The PDK used here is IHP SG13G2 with a modified .lib file: the timing, capacitance and power values were changed, while the .lef, .gds and wire RC files are unchanged. All results below are for the modified .lib, and differ from what the original PDK gives.

===== src/rtl/frame_renderer.sv =====
// rtl/frame_renderer.sv - back-buffer clear and object rectangle rasteriser
// Clears port B to BG_COLOR, then fills each listed object as a screen-clipped rectangle.

package frame_renderer_pkg;
  typedef logic [23:0] pixel_t;
endpackage

module frame_renderer
  import frame_renderer_pkg::*;
#(
  parameter int     H_RES       = 640,
  parameter int     V_RES       = 480,
  parameter int     MAX_OBJECTS = 64,
  parameter pixel_t BG_COLOR    = '0,
  localparam int    OBJ_AW      = $clog2(MAX_OBJECTS)
) (
  input  logic              clock,
  input  logic              reset,
  input  logic              next_frame,
  output logic [9:0]        address_b_x,
  output logic [9:0]        address_b_y,
  output pixel_t            write_data_b,
  output logic              write_enable_b,
  input  pixel_t            data_b,
  output logic              object_buffer_read_end,
  output logic [OBJ_AW-1:0] obj_addr,
  input  logic [9:0]        obj_x,
  input  logic [9:0]        obj_y,
  input  logic [9:0]        obj_w,
  input  logic [9:0]        obj_h,
  input  pixel_t            obj_color,
  input  logic              obj_valid,
  input  logic              obj_xor,
  output logic              busy
);

  typedef enum logic [2:0] {
    IDLE,
    CLEAR,
    FETCH,
    LATCH,
    DRAW,
    XOR_RD,
    XOR_WR,
    DONE
  } state_t;

  localparam logic [10:0]       H_END    = 11'(H_RES);
  localparam logic [10:0]       V_END    = 11'(V_RES);
  localparam logic [9:0]        H_LAST   = 10'(H_RES - 1);
  localparam logic [9:0]        V_LAST   = 10'(V_RES - 1);
  localparam logic [OBJ_AW-1:0] OBJ_LAST = OBJ_AW'(MAX_OBJECTS - 1);

  state_t      state;
  pixel_t      wdata;
  pixel_t      color_r;
  logic [9:0]  x_start;
  logic [9:0]  x_last;
  logic [9:0]  y_last;

  logic [10:0] x_sum;
  logic [10:0] y_sum;
  logic [9:0]  x_last_c;
  logic [9:0]  y_last_c;
  logic        skip;
  logic        last_col;
  logic        last_row;
  logic        last_obj;

  // Sums are 11 bits wide so obj_x + obj_w can never wrap past the screen edge.
  always_comb begin
    x_sum    = {1'b0, obj_x} + {1'b0, obj_w};
    y_sum    = {1'b0, obj_y} + {1'b0, obj_h};
    x_last_c = (x_sum > H_END) ? H_LAST : 10'(x_sum - 11'd1);
    y_last_c = (y_sum > V_END) ? V_LAST : 10'(y_sum - 11'd1);
    skip     = (obj_w == 10'd0) || (obj_h == 10'd0) ||
               ({1'b0, obj_x} >= H_END) || ({1'b0, obj_y} >= V_END);
    last_col = (address_b_x == x_last);
    last_row = (address_b_y == y_last);
    last_obj = (obj_addr == OBJ_LAST);
  end

  // Read data arrives in the WR cycle, so the XOR result cannot be registered ahead of it.
  assign write_data_b = (state == XOR_WR) ? (data_b ^ color_r) : wdata;

  always_ff @(posedge clock) begin
    if (!reset) begin
      state                  <= IDLE;
      address_b_x            <= '0;
      address_b_y            <= '0;
      wdata                  <= '0;
      write_enable_b         <= 1'b0;
      object_buffer_read_end <= 1'b0;
      obj_addr               <= '0;
      busy                   <= 1'b0;
      color_r                <= '0;
      x_start                <= '0;
      x_last                 <= '0;
      y_last                 <= '0;
    end else begin
      object_buffer_read_end <= 1'b0;
      case (state)
        IDLE: begin
          if (next_frame) begin
            state          <= CLEAR;
            busy           <= 1'b1;
            address_b_x    <= '0;
            address_b_y    <= '0;
            wdata          <= BG_COLOR;
            write_enable_b <= 1'b1;
          end
        end
        CLEAR: begin
          if (address_b_x == H_LAST) begin
            address_b_x <= '0;
            if (address_b_y == V_LAST) begin
              write_enable_b <= 1'b0;
              obj_addr       <= '0;
              state          <= FETCH;
            end else begin
              address_b_y <= address_b_y + 10'd1;
            end
          end else begin
            address_b_x <= address_b_x + 10'd1;
          end
        end
        FETCH: state <= LATCH;
        LATCH: begin
          if (!obj_valid) begin
            state                  <= DONE;
            object_buffer_read_end <= 1'b1;
          end else if (skip) begin
            // A skipped entry at the last index must not wrap the list pointer.
            if (last_obj) begin
              state                  <= DONE;
              object_buffer_read_end <= 1'b1;
            end else begin
              obj_addr <= obj_addr + 1'b1;
              state    <= FETCH;
            end
          end else begin
            color_r     <= obj_color;
            wdata       <= obj_color;
            x_start     <= obj_x;
            x_last      <= x_last_c;
            y_last      <= y_last_c;
            address_b_x <= obj_x;
            address_b_y <= obj_y;
            if (obj_xor) begin
              write_enable_b <= 1'b0;
              state          <= XOR_RD;
            end else begin
              write_enable_b <= 1'b1;
              state          <= DRAW;
            end
          end
        end
        XOR_RD: begin
          write_enable_b <= 1'b1;
          state          <= XOR_WR;
        end
        DRAW, XOR_WR: begin
          if (last_col && last_row) begin
            write_enable_b <= 1'b0;
            if (last_obj) begin
              state                  <= DONE;
              object_buffer_read_end <= 1'b1;
            end else begin
              obj_addr <= obj_addr + 1'b1;
              state    <= FETCH;
            end
          end else begin
            if (last_col) begin
              address_b_x <= x_start;
              address_b_y <= address_b_y + 10'd1;
            end else begin
              address_b_x <= address_b_x + 10'd1;
            end
            if (state == XOR_WR) begin
              write_enable_b <= 1'b0;
              state          <= XOR_RD;
            end
          end
        end
        DONE: begin
          busy  <= 1'b0;
          state <= IDLE;
        end
        default: state <= IDLE;
      endcase
    end
  end

endmodule

===== config.mk =====
export PLATFORM = ihp-sg13g2
export DESIGN_NAME = frame_renderer
export DESIGN_NICKNAME = d
export VERILOG_FILES = /design/src/rtl/frame_renderer.sv
export SDC_FILE = /design/constraint.sdc
export NUM_CORES = 1
export LEC_CHECK = 0
export BUFFER_PORTS_ARGS = -buffer_cell sg13g2_buf_2
export CAP_MARGIN = 15
export CORE_MARGIN = 17
export CORE_UTILIZATION = 50
export DETAILED_ROUTE_END_ITERATION = 12
export LIB_FILES = /design/modified/sg13g2_stdcell_typ_1p20V_25C.lib
export PLACE_DENSITY = 0.82
export SYNTH_ARGS = -nofsm -noshare
export SYNTH_HDL_FRONTEND = slang
export SYNTH_SLANG_ARGS = --single-unit
export TNS_END_PERCENT = 100

===== constraint.sdc =====
create_clock -name clock -period 4.5 [get_ports clock]
set_clock_uncertainty 0.1 [all_clocks]
set_input_delay 0.45 -clock clock [delete_from_list [all_inputs] [get_ports clock]]
set_output_delay 0.45 -clock clock [all_outputs]
set_load 0.05 [all_outputs]

===== ihp-sg13g2_excerpts/config.mk =====
# From ihp-sg13g2/config.mk (excerpt)
# A value set with ?= is a default, which the design's own settings replace.
export DONT_USE_CELLS += \
sg13g2_lgcp_1 \
sg13g2_sighold \
sg13g2_slgcp_1 \
sg13g2_dfrbp_2
export MIN_ROUTING_LAYER    ?= Metal2
export MAX_ROUTING_LAYER    ?= Metal5

===== ihp-sg13g2_excerpts/tech.lef =====
# From ihp-sg13g2/lef/sg13g2_tech.lef (excerpt)
LAYER Metal1
  TYPE ROUTING ;
  DIRECTION HORIZONTAL ;
  PITCH 0.42 ;
  WIDTH 0.16 ;
END Metal1
LAYER Metal2
  TYPE ROUTING ;
  DIRECTION VERTICAL ;
  PITCH 0.48 ;
  WIDTH 0.20 ;
END Metal2
LAYER Metal3
  TYPE ROUTING ;
  DIRECTION HORIZONTAL ;
  PITCH 0.42 ;
  WIDTH 0.20 ;
END Metal3
LAYER Metal4
  TYPE ROUTING ;
  DIRECTION VERTICAL ;
  PITCH 0.48 ;
  WIDTH 0.20 ;
END Metal4
LAYER Metal5
  TYPE ROUTING ;
  DIRECTION HORIZONTAL ;
  PITCH 0.42 ;
  WIDTH 0.20 ;
END Metal5
# From ihp-sg13g2/lef/sg13g2_stdcell.lef (excerpt)
SITE CoreSite
  CLASS CORE ;
  SIZE 0.48 BY 3.78 ;
END CoreSite

===== ihp-sg13g2_excerpts/setRC.tcl =====
# From ihp-sg13g2/setRC.tcl (excerpt)
# Resistance in kohm and capacitance in pF, per um of wire. Final timing uses extracted values instead.
set_layer_rc -layer Metal2 -resistance 2.53519E-03 -capacitance 1.69121E-04
set_layer_rc -layer Metal3 -resistance 1.54329E-03 -capacitance 1.82832E-04
set_layer_rc -layer Metal4 -resistance 6.31424E-04 -capacitance 1.66454E-04
set_layer_rc -layer Metal5 -resistance 6.84051E-04 -capacitance 8.57431E-05
set_wire_rc -signal -resistance 2.07259E-03 -capacitance 1.73072E-04
set_wire_rc -clock -resistance 2.48603E-03 -capacitance 1.44812E-04

===== ihp-sg13g2_excerpts/modified/cells.lib =====
/* modified .lib: these are not the original PDK's values */
/* An excerpt, not the whole library; the values are the modified ones that the flow read. Cells:
   for some kinds of gate, the type with the most instances after synthesis of run 1. It also covers
   part of the worst setup path after synthesis of run 1. Delay tables are given for some arcs of
   that path, cut to the rows and columns near its slews and loads. Where several tables fit an
   arc's edges, the slowest sets its delay; tables that set no delay on this path are left out.
   Further tables are examples, with their first few index points only. Everything else is left out.
   */
/* /design/modified/sg13g2_stdcell_typ_1p20V_25C.lib (modified) */
library (sg13g2_stdcell_typ_1p20V_25C) {
  delay_model : table_lookup;
  capacitive_load_unit (1,pf);
  leakage_power_unit : "1pW";
  time_unit : "1ns";
  voltage_unit : "1V";
  nom_voltage : 1.2;
  power_lut_template (POWER_7x7ds1) {
    variable_1 : input_transition_time;
    variable_2 : total_output_net_capacitance;
  }
  lu_table_template (TIMING_DELAY_7x7ds1) {
    variable_1 : input_net_transition;
    variable_2 : total_output_net_capacitance;
  }
  power_lut_template (passive_POWER_7x1ds1) {
    variable_1 : input_transition_time;
  }
  cell (sg13g2_a21o_1) {
    area : 12.7008;
    pin (X) {
      direction : "output";
      function : "((A1*A2)+B1)";
      timing () {
        related_pin : "A2";
        timing_sense : positive_unate;
        timing_type : combinational;
        when : "!B1";
        cell_rise (TIMING_DELAY_7x7ds1) {
          index_1 ("0.0186, 0.0966");
          index_2 ("0.001, 0.0234, 0.039");
          values ( \
            "0.154137, 0.282606, 0.362513", \
            "0.214598, 0.343838, 0.42374" \
          );
        }
      }
    }
    pin (A1) {
      direction : "input";
      capacitance : 0.00328827;
    }
    pin (A2) {
      direction : "input";
      capacitance : 0.00339688;
    }
    pin (B1) {
      direction : "input";
      capacitance : 0.00318427;
    }
  }
  cell (sg13g2_a21oi_1) {
    area : 9.072;
    cell_leakage_power : 210.638;
    pin (Y) {
      direction : "output";
      function : "!((A1*A2)+B1)";
    }
    pin (A1) {
      direction : "input";
      capacitance : 0.00364684;
    }
    pin (A2) {
      direction : "input";
      capacitance : 0.00368988;
    }
    pin (B1) {
      direction : "input";
      capacitance : 0.00348273;
    }
  }
  cell (sg13g2_a221oi_1) {
    area : 14.5152;
    pin (Y) {
      direction : "output";
      function : "!((A1*A2)+(B1*B2)+C1)";
      timing () {
        related_pin : "B1";
        timing_sense : negative_unate;
        timing_type : combinational;
        when : "(A1 * !A2 * B2 * !C1)";
        cell_fall (TIMING_DELAY_7x7ds1) {
          index_1 ("0.3294, 0.6408, 1.263");
          index_2 ("0.001, 0.0234, 0.039");
          values ( \
            "0.227993, 0.509101, 0.65287", \
            "0.298544, 0.671764, 0.85265", \
            "0.389904, 0.901461, 1.14014" \
          );
        }
      }
    }
    pin (A1) {
      direction : "input";
      capacitance : 0.00358953;
    }
    pin (A2) {
      direction : "input";
      capacitance : 0.00363299;
    }
    pin (B1) {
      direction : "input";
      capacitance : 0.00353868;
    }
    pin (B2) {
      direction : "input";
      capacitance : 0.00365491;
    }
    pin (C1) {
      direction : "input";
      capacitance : 0.00345564;
    }
  }
  cell (sg13g2_a22oi_1) {
    area : 10.8486;
    pin (Y) {
      direction : "output";
      function : "!((A1*A2)+(B1*B2))";
      timing () {
        related_pin : "A2";
        timing_sense : negative_unate;
        timing_type : combinational;
        when : "(A1 * B1)";
        cell_fall (TIMING_DELAY_7x7ds1) {
          index_1 ("0.0186, 0.0966");
          index_2 ("0.001, 0.0234");
          values ( \
            "0.0880558, 0.260901", \
            "0.142999, 0.328845" \
          );
        }
      }
    }
    pin (A1) {
      direction : "input";
      capacitance : 0.00375537;
    }
    pin (A2) {
      direction : "input";
      capacitance : 0.00374578;
    }
    pin (B1) {
      direction : "input";
      capacitance : 0.00367582;
    }
    pin (B2) {
      direction : "input";
      capacitance : 0.00364862;
    }
  }
  cell (sg13g2_and2_1) {
    area : 9.072;
    cell_leakage_power : 224.304;
    pin (X) {
      direction : "output";
      function : "(A*B)";
      timing () {
        related_pin : "B";
        timing_sense : positive_unate;
        timing_type : combinational;
        cell_rise (TIMING_DELAY_7x7ds1) {
          index_1 ("0.174, 0.3294");
          index_2 ("0.001, 0.0234");
          values ( \
            "0.200262, 0.315715", \
            "0.24982, 0.369387" \
          );
        }
      }
    }
    pin (A) {
      direction : "input";
      capacitance : 0.00310192;
    }
    pin (B) {
      direction : "input";
      capacitance : 0.00309407;
    }
  }
  cell (sg13g2_buf_1) {
    area : 7.2576;
    cell_leakage_power : 211.809;
    pin (X) {
      direction : "output";
      function : "A";
    }
    pin (A) {
      direction : "input";
      capacitance : 0.00215022;
    }
  }
  cell (sg13g2_buf_4) {
    area : 14.5152;
    pin (X) {
      direction : "output";
      function : "A";
      timing () {
        related_pin : "A";
        timing_sense : positive_unate;
        timing_type : combinational;
        cell_fall (TIMING_DELAY_7x7ds1) {
          index_1 ("0.0186, 0.0966");
          index_2 ("0.001, 0.0936");
          values ( \
            "0.0711868, 0.144376", \
            "0.113823, 0.188163" \
          );
        }
      }
    }
    pin (A) {
      direction : "input";
      capacitance : 0.00351704;
    }
  }
  cell (sg13g2_dfrbpq_1) {
    area : 48.9888;
    cell_leakage_power : 985.296;
    pin (Q) {
      direction : "output";
      function : "IQ";
      timing () {
        related_pin : "CLK";
        timing_sense : non_unate;
        timing_type : rising_edge;
        cell_rise (TIMING_DELAY_7x7ds1) {
          index_1 ("0.0186, 0.0966");
          index_2 ("0.001, 0.0234, 0.039");
          values ( \
            "0.19539, 0.276945, 0.33109", \
            "0.242354, 0.324627, 0.378918" \
          );
        }
      }
    }
    pin (CLK) {
      direction : "input";
      capacitance : 0.00274198;
      internal_power () {
        rise_power (passive_POWER_7x1ds1) {
          index_1 ("0.0186, 0.0966");
          values ( \
            "0.0086165, 0.00831519" \
          );
        }
      }
    }
    pin (D) {
      direction : "input";
      capacitance : 0.00140542;
    }
    pin (RESET_B) {
      direction : "input";
      capacitance : 0.00503579;
    }
    ff (IQ,IQN) {
      clear : "RESET_B'";
      clocked_on : "CLK";
      next_state : "D";
    }
  }
  cell (sg13g2_inv_1) {
    area : 5.4432;
    cell_leakage_power : 126.006;
    pin (Y) {
      direction : "output";
      function : "!(A)";
      timing () {
        related_pin : "A";
        timing_sense : negative_unate;
        timing_type : combinational;
        cell_rise (TIMING_DELAY_7x7ds1) {
          index_1 ("0.0186, 0.0966, 0.174");
          index_2 ("0.001, 0.0234");
          values ( \
            "0.0324922, 0.134137", \
            "0.0629368, 0.201259", \
            "0.0781457, 0.254427" \
          );
        }
      }
    }
    pin (A) {
      direction : "input";
      capacitance : 0.00395708;
    }
  }
  cell (sg13g2_mux2_1) {
    area : 18.144;
    cell_leakage_power : 332.558;
    pin (X) {
      direction : "output";
      function : "(!S*A0)+(S*A1)";
      timing () {
        related_pin : "A0";
        timing_sense : positive_unate;
        timing_type : combinational;
        cell_rise (TIMING_DELAY_7x7ds1) {
          index_1 ("0.0186, 0.0966");
          index_2 ("0.001, 0.0234, 0.039");
          values ( \
            "0.0878716, 0.166418, 0.21579", \
            "0.127371, 0.206288, 0.255768" \
          );
        }
      }
    }
    pin (A0) {
      direction : "input";
      capacitance : 0.00314202;
    }
    pin (A1) {
      direction : "input";
      capacitance : 0.00325961;
    }
    pin (S) {
      direction : "input";
      capacitance : 0.00570685;
    }
  }
  cell (sg13g2_nand2_1) {
    area : 7.2576;
    cell_leakage_power : 173.053;
    pin (Y) {
      direction : "output";
      function : "!(A*B)";
      timing () {
        related_pin : "A";
        timing_sense : negative_unate;
        timing_type : combinational;
        cell_rise (TIMING_DELAY_7x7ds1) {
          index_1 ("0.0186, 0.0966");
          index_2 ("0.001, 0.0234, 0.039");
          values ( \
            "0.0220365, 0.0842545, 0.126193", \
            "0.0423944, 0.125628, 0.169062" \
          );
        }
      }
      internal_power () {
        related_pin : "B";
        rise_power (POWER_7x7ds1) {
          index_1 ("0.0186, 0.0966, 0.174");
          index_2 ("0.001, 0.0234, 0.039");
          values ( \
            "0.00107416, 0.00115541, 0.00114182", \
            "0.000990158, 0.00108045, 0.00108331", \
            "0.00105422, 0.00104649, 0.00106692" \
          );
        }
      }
    }
    pin (A) {
      direction : "input";
      capacitance : 0.00285707;
    }
    pin (B) {
      direction : "input";
      capacitance : 0.00294834;
    }
  }
  cell (sg13g2_nor2_1) {
    area : 7.2576;
    cell_leakage_power : 181.602;
    pin (Y) {
      direction : "output";
      function : "!(A+B)";
      timing () {
        related_pin : "A";
        timing_sense : negative_unate;
        timing_type : combinational;
        cell_rise (TIMING_DELAY_7x7ds1) {
          index_1 ("0.0186, 0.0966, 0.174");
          index_2 ("0.001, 0.0234, 0.039");
          values ( \
            "0.069214, 0.285313, 0.433448", \
            "0.108257, 0.336666, 0.4853", \
            "0.129472, 0.381473, 0.532003" \
          );
        }
      }
    }
    pin (A) {
      direction : "input";
      capacitance : 0.00316231;
    }
    pin (B) {
      direction : "input";
      capacitance : 0.00303582;
    }
  }
  cell (sg13g2_o21ai_1) {
    area : 9.072;
    cell_leakage_power : 150.702;
    pin (Y) {
      direction : "output";
      function : "!((A1+A2)*B1)";
      timing () {
        related_pin : "A2";
        timing_sense : negative_unate;
        timing_type : combinational;
        cell_rise (TIMING_DELAY_7x7ds1) {
          index_1 ("0.174, 0.3294, 0.6408");
          index_2 ("0.001, 0.0234");
          values ( \
            "0.172582, 0.456004", \
            "0.219938, 0.558872", \
            "0.289832, 0.723111" \
          );
        }
      }
      internal_power () {
        related_pin : "B1";
        rise_power (POWER_7x7ds1) {
          index_1 ("0.0186, 0.0966");
          index_2 ("0.001, 0.0234, 0.039");
          values ( \
            "0.0014327, 0.00186716, 0.00186071", \
            "0.00130295, 0.00166749, 0.00170045" \
          );
        }
      }
    }
    pin (A1) {
      direction : "input";
      capacitance : 0.00428187;
    }
    pin (A2) {
      direction : "input";
      capacitance : 0.00424256;
    }
    pin (B1) {
      direction : "input";
      capacitance : 0.00407623;
    }
  }
  cell (sg13g2_or2_1) {
    area : 9.072;
    cell_leakage_power : 151.661;
    pin (X) {
      direction : "output";
      function : "(A+B)";
    }
    pin (A) {
      direction : "input";
      capacitance : 0.00316;
    }
    pin (B) {
      direction : "input";
      capacitance : 0.00294031;
    }
  }
  cell (sg13g2_or4_1) {
    area : 14.5152;
    pin (X) {
      direction : "output";
      function : "(A+B+C+D)";
      timing () {
        related_pin : "B";
        timing_sense : positive_unate;
        timing_type : combinational;
        cell_fall (TIMING_DELAY_7x7ds1) {
          index_1 ("0.174, 0.3294, 0.6408");
          index_2 ("0.001, 0.0234");
          values ( \
            "0.277742, 0.384736", \
            "0.315232, 0.425819", \
            "0.368741, 0.486445" \
          );
        }
      }
    }
    pin (A) {
      direction : "input";
      capacitance : 0.00331245;
    }
    pin (B) {
      direction : "input";
      capacitance : 0.00319635;
    }
    pin (C) {
      direction : "input";
      capacitance : 0.00315442;
    }
    pin (D) {
      direction : "input";
      capacitance : 0.00304933;
    }
  }
  cell (sg13g2_tiehi) {
    area : 7.2576;
    cell_leakage_power : 58.6468;
    pin (L_HI) {
      direction : "output";
      function : "1";
    }
  }
  cell (sg13g2_xnor2_1) {
    area : 14.5152;
    cell_leakage_power : 198.662;
    pin (Y) {
      direction : "output";
      function : "!(A^B)";
      timing () {
        related_pin : "A";
        timing_sense : non_unate;
        timing_type : combinational;
        cell_rise (TIMING_DELAY_7x7ds1) {
          index_1 ("0.0186, 0.0966");
          index_2 ("0.001, 0.0234, 0.039");
          values ( \
            "0.0582038, 0.199464, 0.295691", \
            "0.0876734, 0.233884, 0.330501" \
          );
        }
      }
    }
    pin (A) {
      direction : "input";
      capacitance : 0.00624019;
    }
    pin (B) {
      direction : "input";
      capacitance : 0.00564802;
    }
  }
}

Results with the modified .lib:
### Word level (Yosys, flattened, before mapping)

Cells that the tools add are included.

* $add $sub $neg: 7
* order comparisons: 4
* eq/ne operators: 23
* muxes and demuxes: 53
* bitwise logic cells: 2
* reductions and logical operators: 21

Operator list (number)
* $mux 10: 14
* $mux 24: 4
* $pmux 10 s4: 2
* $pmux 24 s2: 1
* $mux 6: 6
* $mux 3: 8
* $xor 24x24->24: 1
* $add 10x10->11: 2
* $pmux 3 s7: 1
* $add 10x1->10 const B: 2
* $eq 10x10->1: 2
* $logic_not 10->1: 2
* $ne 2x2->1 const B: 10
* $sub 10x1->10 const B: 2
* $pmux 6 s3: 1
* $mux 1: 13
* $eq 3x3->1 const B: 4
* $gt 11x10->1 const B: 1
* $gt 11x9->1 const B: 1
* $eq 10x10->1 const B: 1
* $eq 10x9->1 const B: 1
* $ge 10x10->1 const B: 1
* $ge 10x9->1 const B: 1
* $reduce_and 4->1: 2
* other kinds (22): 27

* register bits after elaboration: 110
* input bits: 93
* output and inout port bits: 53

### Depth between registers and ports, before layout

Gate-level depths: netlist of run 1.

* depth in word-level cells: 7
* gate-level depth with buffers: 14
* depth with buffers taken out: 9

### Least setup slack after synthesis of run 1

OpenSTA, ideal clock, no wires.

* path kind: input to register
* from: input port obj_w[0]
* to: register x_last[7]
* library setup time: 154 ps
* data arrival time: 3190 ps
* setup slack: 1056 ps
* cell stages on the path: 11
* buffers on the path: 2
* cells stage by stage: buf_8 a22oi_1 o21ai_1 a221oi_1 o21ai_1 a221oi_1 or4_1 buf_4 a221oi_1 and2_1 a21o_1

* longest elaborated chain between the ends: 6
* elaborated cells on any way between the ends: 10
* classes of those cells: add/sub (2); order compare (1); mux (1); bitwise (1); reduce/logical (5)

Ends and longest elaborated chain
* from (decl): line 29 `input logic [9:0] obj_w,`
* branches (longest 6 deep; another with $add 10x10->11)
* to (signal assigned): line 145 `x_last <= x_last_c;`
* to (decl): line 58 `logic [9:0] x_last;`

Several ways; the timed one is not identified.
A chain may end at the register's enable or synchronous reset.

### Worst setup path in the final report of run 1

* from: input port obj_x[0]
* to: register x_last[7]

* longest elaborated chain between the ends: 5
* elaborated cells on any way between the ends: 9
* classes of those cells: add/sub (2); order compare (2); mux (1); bitwise (1); reduce/logical (3)

Ends and longest elaborated chain
* from (decl): line 27 `input logic [9:0] obj_x,`
* branches (longest 5 deep; another with $add 10x10->11)

Several ways; the timed one is not identified.

### Cells and area after synthesis of run 1, for the excerpt's cell types

Instances and area
* nand2_1: number 151, area 1095.9 um2
* buf_1: number 113, area 820.1 um2
* dfrbpq_1: number 110, area 5388.8 um2
* o21ai_1: number 105, area 952.6 um2
* nor2_1: number 94, area 682.2 um2
* a21oi_1: number 82, area 743.9 um2
* a22oi_1: number 61, area 661.8 um2
* xnor2_1: number 55, area 798.3 um2
* inv_1: number 32, area 174.2 um2
* and2_1: number 31, area 281.2 um2
* a221oi_1: number 19, area 275.8 um2
* a21o_1: number 18, area 228.6 um2
* or2_1: number 12, area 108.9 um2
* mux2_1: number 6, area 108.9 um2
* or4_1: number 4, area 58.1 um2
* buf_4: number 1, area 14.5 um2
* tiehi: number 1, area 7.3 um2
* other types (14): number 193, area 2170.0 um2
* total: number 1088, area 14571.0 um2

### Slew, load and delay along the worst setup path after synthesis of run 1

OpenSTA, ideal clock, no wires.

* path kind: input to register
* input arrival: 0.4500 ns

Arcs
* buf_8: arc A -> X, edges rise -> rise, input transition 0.0000 ns, fanout 5, load capacitance 0.0189 pF, arc delay 0.0614 ns, arrival at the output 0.5114 ns
* a22oi_1: arc A2 -> Y, edges rise -> fall, input transition 0.0252 ns, fanout 4, load capacitance 0.0130 pF, arc delay 0.1861 ns, arrival at the output 0.6974 ns
* o21ai_1: arc A2 -> Y, edges fall -> rise, input transition 0.1821 ns, fanout 4, load capacitance 0.0145 pF, arc delay 0.3472 ns, arrival at the output 1.0446 ns
* a221oi_1: arc B2 -> Y, edges rise -> fall, input transition 0.3068 ns, fanout 3, load capacitance 0.0109 pF, arc delay 0.3368 ns, arrival at the output 1.3814 ns
* o21ai_1: arc A2 -> Y, edges fall -> rise, input transition 0.2456 ns, fanout 5, load capacitance 0.0196 pF, arc delay 0.4506 ns, arrival at the output 1.8320 ns
* a221oi_1: arc B1 -> Y, edges rise -> fall, input transition 0.3969 ns, fanout 2, load capacitance 0.0061 pF, arc delay 0.3120 ns, arrival at the output 2.1440 ns
* or4_1: arc B -> X, edges fall -> fall, input transition 0.2576 ns, fanout 1, load capacitance 0.0034 pF, arc delay 0.3094 ns, arrival at the output 2.4534 ns
* buf_4: arc A -> X, edges fall -> fall, input transition 0.0575 ns, fanout 5, load capacitance 0.0226 pF, arc delay 0.1097 ns, arrival at the output 2.5631 ns
* a221oi_1: arc B1 -> Y, edges fall -> rise, input transition 0.0380 ns, fanout 1, load capacitance 0.0032 pF, arc delay 0.2211 ns, arrival at the output 2.7842 ns
* and2_1: arc B -> X, edges rise -> rise, input transition 0.2036 ns, fanout 1, load capacitance 0.0034 pF, arc delay 0.2224 ns, arrival at the output 3.0066 ns
* a21o_1: arc A2 -> X, edges rise -> rise, input transition 0.0535 ns, fanout 1, load capacitance 0.0014 pF, arc delay 0.1835 ns, arrival at the output 3.1901 ns

* data arrival time: 3.1901 ns
* required time: 4.2460 ns
* setup slack: 1.0559 ns

Results with the modified .lib:
==> results.md, run 1 <==
- Max-cap viol count: 0
- Seq pwr share: 0.528
- Setup slack after layout: between 0.6 and 0.7 ns
- Main flop type after synthesis: dfrbpq_1
- Detailed Place HPWL: 24630 um
- P&R area growth vs syn: 16.77%
- P_int: around 0.0015 W
- 1st-pass router iterations: 5
- # hold bufs at CTS: 0
- Pwr dens: 119.6 nW/um2
- Area after DPL: 16250 um2
- Ant. Diodes: 0
- Synth warnings: 1
- Chip width: between 200 and 250 um
- Top post-synthesis cells by area: dfrbpq_1, nand2_1, o21ai_1
- I/O Buffers: around 150
- Die ar.: 41910 um2
- Startpoint Class: primary input
- Initial antenna violation count: 0
- Clk slew on worst S/H paths: 0.03 ns
- Fmax: roughly 260 MHz
- Metal4 wire len: 1243 um
- Number of buffers and inverters on the critical path: 2
- CP Class: in2reg
- Critical Path Max Stage Delay: 0.69 ns
- Register area: 5389 um2
- Final wirelength: 30430 um
- Post-CTS setup buffer count: 0
- DRC: 0
- Status: finished with violations
- Pleak: roughly 970 nW
- Area share of the largest cell type after synthesis: 0.3698
- Fraction of layout cells with a size suffix above 1: 0.1265
- Cts repair resizes: 0
- Hold Path Class: in2reg
- Unrepaired setup endpoints after global routing: no
- CTS max path bufs: 2
- Later-pin clock latency in the skew report: approximately 0.34 ns
- Initial Util: 0.5142
- Failing checks: max-fanout violations
- Core Box Area: 28340 um2
- DIE HEIGHT: 204.7 um
- Crit-path cells: buf_2, a22oi_1, o21ai_1, a221oi_1, o21ai_1, a221oi_1, or4_1, a21oi_1, o21ai_1, buf_1, a21o_1
- Root buffer cell: buf_8
- Area of the multi-input gates: 8056 um2
- P_sw: 0.0005602 W
- Highest Signal Layer: Metal4
- Nets@finish: between 1000 and 1500
- Worst vdd ir: 5329 uV
- Setup violators final: 0
- Number of buffers created by CTS: 17
- H-tree depth: 4
- Number of synthesized register bits: 110
- Largest net degree at the start of global routing: 17
- Worst path top cell family by delay: compound AO/OA/AOI/OAI gates
- First-pass GRT wire length: 48380 um
- FILL cells: 1533
- Placement Setup Slack: 0.3526 ns
- Clock Power Share: 0.290
- Switching part of the total power: 0.2752
- Placer Congestion: 0.5198
- Setup TNS: 0 ns
- Combinational group share of total power: 0.182
- GRT Total Usage: 0.09535
- DR iter-0 viols: 562
- Syn Inst Count: 1088
- Crit Path Max Fanout: 8
- Ports: 146
- Min Clock Period, post-route: 3.885 ns
- Critical path's slowest cell: a221oi_1
- Total grt overflow: 0
- Slew @ Worst Pin: around 0.86 ns
- CTS tree: done
- Vias in the first global route: 7791
- Syn_area_per_cell: 13.39 um2
- Final Hold Viols: 0
- Cell area after layout: 17020 um2
- Final worst path period share: 0.8633
- Row cnt: 44
- Most common cell on crit path: o21ai_1
- Metal2 wire length: around 16000 um
- CP endpoint kind: register
- Sequential area share after synthesis: 0.3698
- Worst Path Arrival: 3.97 ns
- Final Total Pwr: 0.002036 W
- CTS Sinks: 110
- Most frequent cells after synthesis: nand2_1, buf_1, dfrbpq_1
- Final Max Slew Viols: 0
- Routed wl Metal3: approximately 13000 um
- Mapped Area: 14570 um2
- Antenna-violating nets left: 0
- TAP cells: 0
- Cell variety after synth: 31
- WL per Instance: 23.19 um
- Area leader, netlist: dfrbpq_1
- Via-per-instance ratio: 6.071
- WP data required: 4.58 ns
- Max-fanout violation count: 1
- Relative slew slack: 0.6576
- Most common cell in the netlist: nand2_1
- Vias: between 7000 and 8000
per-stage QoR:
stage / cells / utilization / hold slack [ns]
3_5_place_dp: 1293 / 0.5734 / 0.3071
5_1_grt: 1312 / 0.6004 / 0.2372
2_1_floorplan: 1197 / - / 0.2806
3_3_place_gp: 1293 / 0.5734 / 0.2980
6_report: 1312 / 0.6004 / 0.2542
4_1_cts: 1312 / 0.6004 / 0.2358
power by group through the flow:
stage               clock network, W  logic [W]  registers (W)
finish                      0.000590   0.000371        0.00107
detailed placement                 0   0.000363        0.00109
global placement                   0   0.000356        0.00109
global route                0.000633   0.000411        0.00108
CTS                         0.000601   0.000366        0.00107
floorplan                          0   0.000264        0.00110
cell families after synthesis:
logic type | share of synthesized area
multiplexers | 0.007471
XOR/XNOR | 0.08368
buffers and inverters | 0.07695
AND/OR/NAND/NOR | 0.2651
flip-flops | 0.3698
AO/OA/AOI/OAI | 0.1965
other | 0.0004981
cell usage in the layout (no fill, tap or decap), types with 16 or more instances in the layout:
master,netlist,layout
nand2_1,151,151
and2_1,31,31
buf_1,113,70
tiehi,1,110
inv_1,32,32
nor4_1,22,22
a21o_1,18,18
dfrbpq_1,110,110
nand3_1,33,33
a22oi_1,61,61
xnor2_1,55,55
xor2_1,29,29
buf_16,0,16
nor2_1,94,94
buf_2,2,148
a21oi_1,82,82
nand2b_1,24,24
nor3_1,31,31
a221oi_1,19,19
o21ai_1,105,105
layer usage:
layer / GRT usage / up-vias
Metal1: - / 4160
Metal5: 0 / -
Metal2: 0.2426 / 3568
Metal4: 0.0007403 / 0
Metal3: 0.1484 / 237
layout make-up:
class                           instances  share of cell area
Multi-Input combinational cell        825              0.4734
Tie cell                              110             0.04691
Inverter                               32             0.01024
Sequential cell                       110              0.3167
Clock buffer                           19             0.04510
Timing Repair Buffer                  216              0.1077
path summary, 6_finish.rpt:
path                               start                          end  slack [ns]  cells past startpoint
max                             obj_x[0]       x_last[7]$_SDFFE_PN0P_        0.62                     11
min                        obj_color[21]     color_r[21]$_SDFFE_PN0P_        0.25                      3
max reg2reg  address_b_x[0]$_SDFFE_PN0P_  address_b_y[1]$_SDFFE_PN0P_        0.77                     11
min reg2reg      x_start[6]$_SDFFE_PN0P_      x_start[6]$_SDFFE_PN0P_        0.32                      2
state kept, by name, indices dropped and copies added (netlist names):
| signal | cells |
|---|---|
| wdata | 24 |
| object_buffer_read_end | 1 |
| x_last | 10 |
| address_b_y | 10 |
| color_r | 24 |
| y_last | 10 |
| state | 3 |
| address_b_x | 10 |
| obj_addr | 6 |
| busy | 1 |
| write_enable_b | 1 |
| x_start | 10 |
worst min-delay path, cell delays in order:
cell,delay [ns]
buf_2,0.07
nand2_1,0.03
a21oi_1,0.08
No activity file was read; power rests on OpenSTA's default activity.
==> inputs of run 2 (changes only) <==
--- a/config.mk
+++ b/config.mk
@@ -8,10 +8,10 @@
 export BUFFER_PORTS_ARGS = -buffer_cell sg13g2_buf_2
 export CAP_MARGIN = 15
 export CORE_MARGIN = 17
-export CORE_UTILIZATION = 50
+export CORE_UTILIZATION = 45
 export DETAILED_ROUTE_END_ITERATION = 12
 export LIB_FILES = /design/modified/sg13g2_stdcell_typ_1p20V_25C.lib
-export PLACE_DENSITY = 0.82
+export PLACE_DENSITY = 0.76
 export SYNTH_ARGS = -nofsm -noshare
 export SYNTH_HDL_FRONTEND = slang
 export SYNTH_SLANG_ARGS = --single-unit
Results with the modified .lib:
==> run 2 against run 1 <==
  * The run still ends with max-fanout violations unresolved
  * First-iteration DRC count fell by 10%
  * Sequential share of layout area barely moved
  * Worst setup slack improved by 0.20 ns
  * Die area rose by 9.2%
  * Critical path depth fell by 1
  * Wire length fell by 0.58%
  * Register-to-register slack improved by 0.05 ns
  * Sequential power barely moved
  * Maximum frequency rose by 5.5%
  * Cell area barely moved
  * Clock power fell by 0.7%
  * Combinational power barely moved
  * Largest cell class unchanged
==> results.md, run 2 (synthesized netlist as in run 1, its figures left out) <==
- GRT Total Usage: 0.08620 (was 0.09535)
- Nets@finish: 1403 (was 1405)
- Crit-path cells: xor2_1, nor4_1, nand4_1, a22oi_1, o21ai_1, a21oi_1, buf_2, buf_1, a22oi_1, nor2_1 (was buf_2, a22oi_1, o21ai_1, a221oi_1, o21ai_1, a221oi_1, or4_1, a21oi_1, o21ai_1, buf_1, a21o_1)
- Final core utilization: 0.5331 (was 0.6004)
- Min Clock Period, post-route: 3.682 ns (was 3.885 ns)
- Most common cell after layout, fill and taps aside: nand2_1 (unchanged)
- Fraction of layout cells with a size suffix above 1: 0.1267 (was 0.1265)
- FILL cells: 1900 (was 1533)
- Slew @ Worst Pin: 0.6821 ns (was 0.8586 ns)
- Worst vdd ir: 1400 uV (was 5329 uV)
- Reg2reg path depth: 10 (was 11)
- Row cnt: 47 (was 44)
- Worst path top cell family by delay: compound AO/OA/AOI/OAI gates (unchanged)
- Area after DPL: 16240 um2 (was 16250 um2)
- DIE HEIGHT: 214.0 um (was 204.7 um)
- Final Hold Viols: 0 (unchanged)
- P&R area growth vs syn: 16.67% (was 16.77%)
- Reg-to-reg startpoint: address_b_x[0]$_SDFFE_PN0P_ (unchanged)
- Relative slew slack: 0.7279 (was 0.6576)
- CTS Sinks: 110 (unchanged)
- Crit path launch: address_b_x[0]$_SDFFE_PN0P_ (was obj_x[0])
- Chip width: 214.0 um (was 204.7 um)
- Via-per-instance ratio: 5.922 (was 6.071)
- Worst Hold Launch: obj_color[10] (was obj_color[21])
- Ant. Diodes: 0 (unchanged)
- I/O Buffers: 145 (unchanged)
- Critical path's slowest cell: a22oi_1 (was a221oi_1)
- Metal4 wire len: 1019 um (was 1243 um)
- Non-Filler Instances: 1310 (was 1312)
- Later-pin clock latency in the skew report: 0.34 ns (about the same)
- Placer Congestion: 0.5216 (was 0.5198)
- CTS max path bufs: 2 (unchanged)
- Cell area after layout: 17000 um2 (was 17020 um2)
- Startpoint Class: register (was primary input)
- 1st-pass router iterations: 7 (was 5)
- Most frequent cells in the layout: nand2_1, buf_2, dfrbpq_1, tiehi, o21ai_1 (unchanged)
- Cts repair resizes: 0 (unchanged)
- CP endpoint kind: register (unchanged)
- Top Registers: color_r: 24 flops, wdata: 24 flops (unchanged)
- Crit Path Max Fanout: 8 (unchanged)
- Final Max Slew Viols: 0 (unchanged)
- Unrepaired setup endpoints after global routing: no (unchanged)
- Max-cap viol count: 0 (unchanged)
- Failing checks: max-fanout violations (unchanged)
- Post-CTS setup buffer count: 0 (unchanged)
- Pleak: 1174 nW (was 966.3 nW)
- First-pass GRT wire length: 47460 um (was 48380 um)
- H-tree depth: 4 (unchanged)
- Pwr dens: 119.4 nW/um2 (was 119.6 nW/um2)
- Inst Count DP: 1291 (was 1293)
- Hold Path Class: in2reg (unchanged)
- Hold Path Stages: 3 (unchanged)
- R2r setup slk: 0.82 ns (was 0.77 ns)
- Root buffer cell: buf_8 (unchanged)
- DR iter-0 viols: 506 (was 562)
- Final worst path period share: 0.8182 (was 0.8633)
- Worst Path Arrival: 3.75 ns (was 3.97 ns)
- TAP cells: 0 (unchanged)
- Antenna-violating nets left: 0 (unchanged)
- CP Class: reg2reg (was in2reg)
- Initial Util: 0.4569 (was 0.5142)
- Routed wl Metal3: 13650 um (was 13420 um)
- WP data required: 4.57 ns (was 4.58 ns)
- Status: finished with violations (unchanged)
- Number of buffers and inverters on the critical path: 2 (unchanged)
- Total grt overflow: 0 (unchanged)
- Detailed Place HPWL: 24740 um (was 24630 um)
- Metal2 wire length: 15580 um (was 15760 um)
- WL per Instance: 23.09 um (was 23.19 um)
- Max-fanout violation count: 1 (unchanged)
- Initial antenna violation count: 0 (unchanged)
- Setup TNS: 0 ns (unchanged)
- Critical Path Max Stage Delay: 0.63 ns (was 0.69 ns)
- Clk slew on worst S/H paths: 0.04 ns (was 0.03 ns)
- Final wirelength: 30250 um (was 30430 um)
- Ports: 146 (unchanged)
- Largest net degree at the start of global routing: 17 (unchanged)
- Hold_ws: 0.2613 ns (was 0.2542 ns)
- CTS tree: done (unchanged)
- Die ar.: 45780 um2 (was 41910 um2)
- Number of buffers created by CTS: 17 (unchanged)
- Levels on crit path: 10 (was 11)
- Setup violators final: 0 (unchanged)
- Core Box Area: 31890 um2 (was 28340 um2)
- DRC: 0 (unchanged)
- Fmax: 271.6 MHz (was 257.4 MHz)
- Most common cell on crit path: a22oi_1 (was o21ai_1)
- Vias: 7758 (was 7965)
- # hold bufs at CTS: 0 (unchanged)
- Vias in the first global route: 7665 (was 7791)
-- run 2: changes by cell type in the layout (fill, tap and decap cells not counted), sizes merged --
cell,before,now
buf,235,233
-- run 2: where the power goes --
group	internal, W	switching [W]
logic	0.000100	0.000269
registers	0.00105	0.0000214
clock network	0.000320	0.000265
-- run 2: final cells by class --
class / count / area (um2) / area share
Sequential cell: 110 / 5389 / 0.3169
Multi-Input combinational cell: 825 / 8056 / 0.4738
Timing Repair Buffer: 214 / 1818 / 0.1069
Clock buffer: 19 / 767.5 / 0.04514
Tie cell: 110 / 798.3 / 0.04695
Inverter: 32 / 174.2 / 0.01024
-- run 2: routing by layer --
layer	part of all wire	GRT usage
Metal2	0.52	0.2112
Metal5	0	0
Metal4	0.034	0.003085
Metal3	0.45	0.1382
-- run 2: per-stage QoR --
| stage | total power [W] | setup WS (ns) |
|---|---|---|
| 6_report | 0.002031 | 0.8181 |
| 5_1_grt | 0.002120 | 0.5334 |
| 3_5_place_dp | 0.001449 | 0.6691 |
| 3_3_place_gp | 0.001442 | 0.7277 |
| 2_1_floorplan | 0.001360 | 1.056 |
| 4_1_cts | 0.002041 | 0.8392 |
-- run 2: worst paths after layout --
path                                                    end
worst min-delay path               color_r[10]$_SDFFE_PN0P_
worst min register to register      x_start[9]$_SDFFE_PN0P_
worst max-delay path            address_b_y[4]$_SDFFE_PN0P_
worst max register to register  address_b_y[4]$_SDFFE_PN0P_
-- run 2: worst register-to-register path: stages, from the launching register on --
cell and delay (ns):
dfrbpq_1 0.35, xor2_1 0.12, nor4_1 0.32, nand4_1 0.37, a22oi_1 0.63, o21ai_1 0.19, a21oi_1 0.63, buf_2 0.30
buf_1 0.19, a22oi_1 0.19, nor2_1 0.12
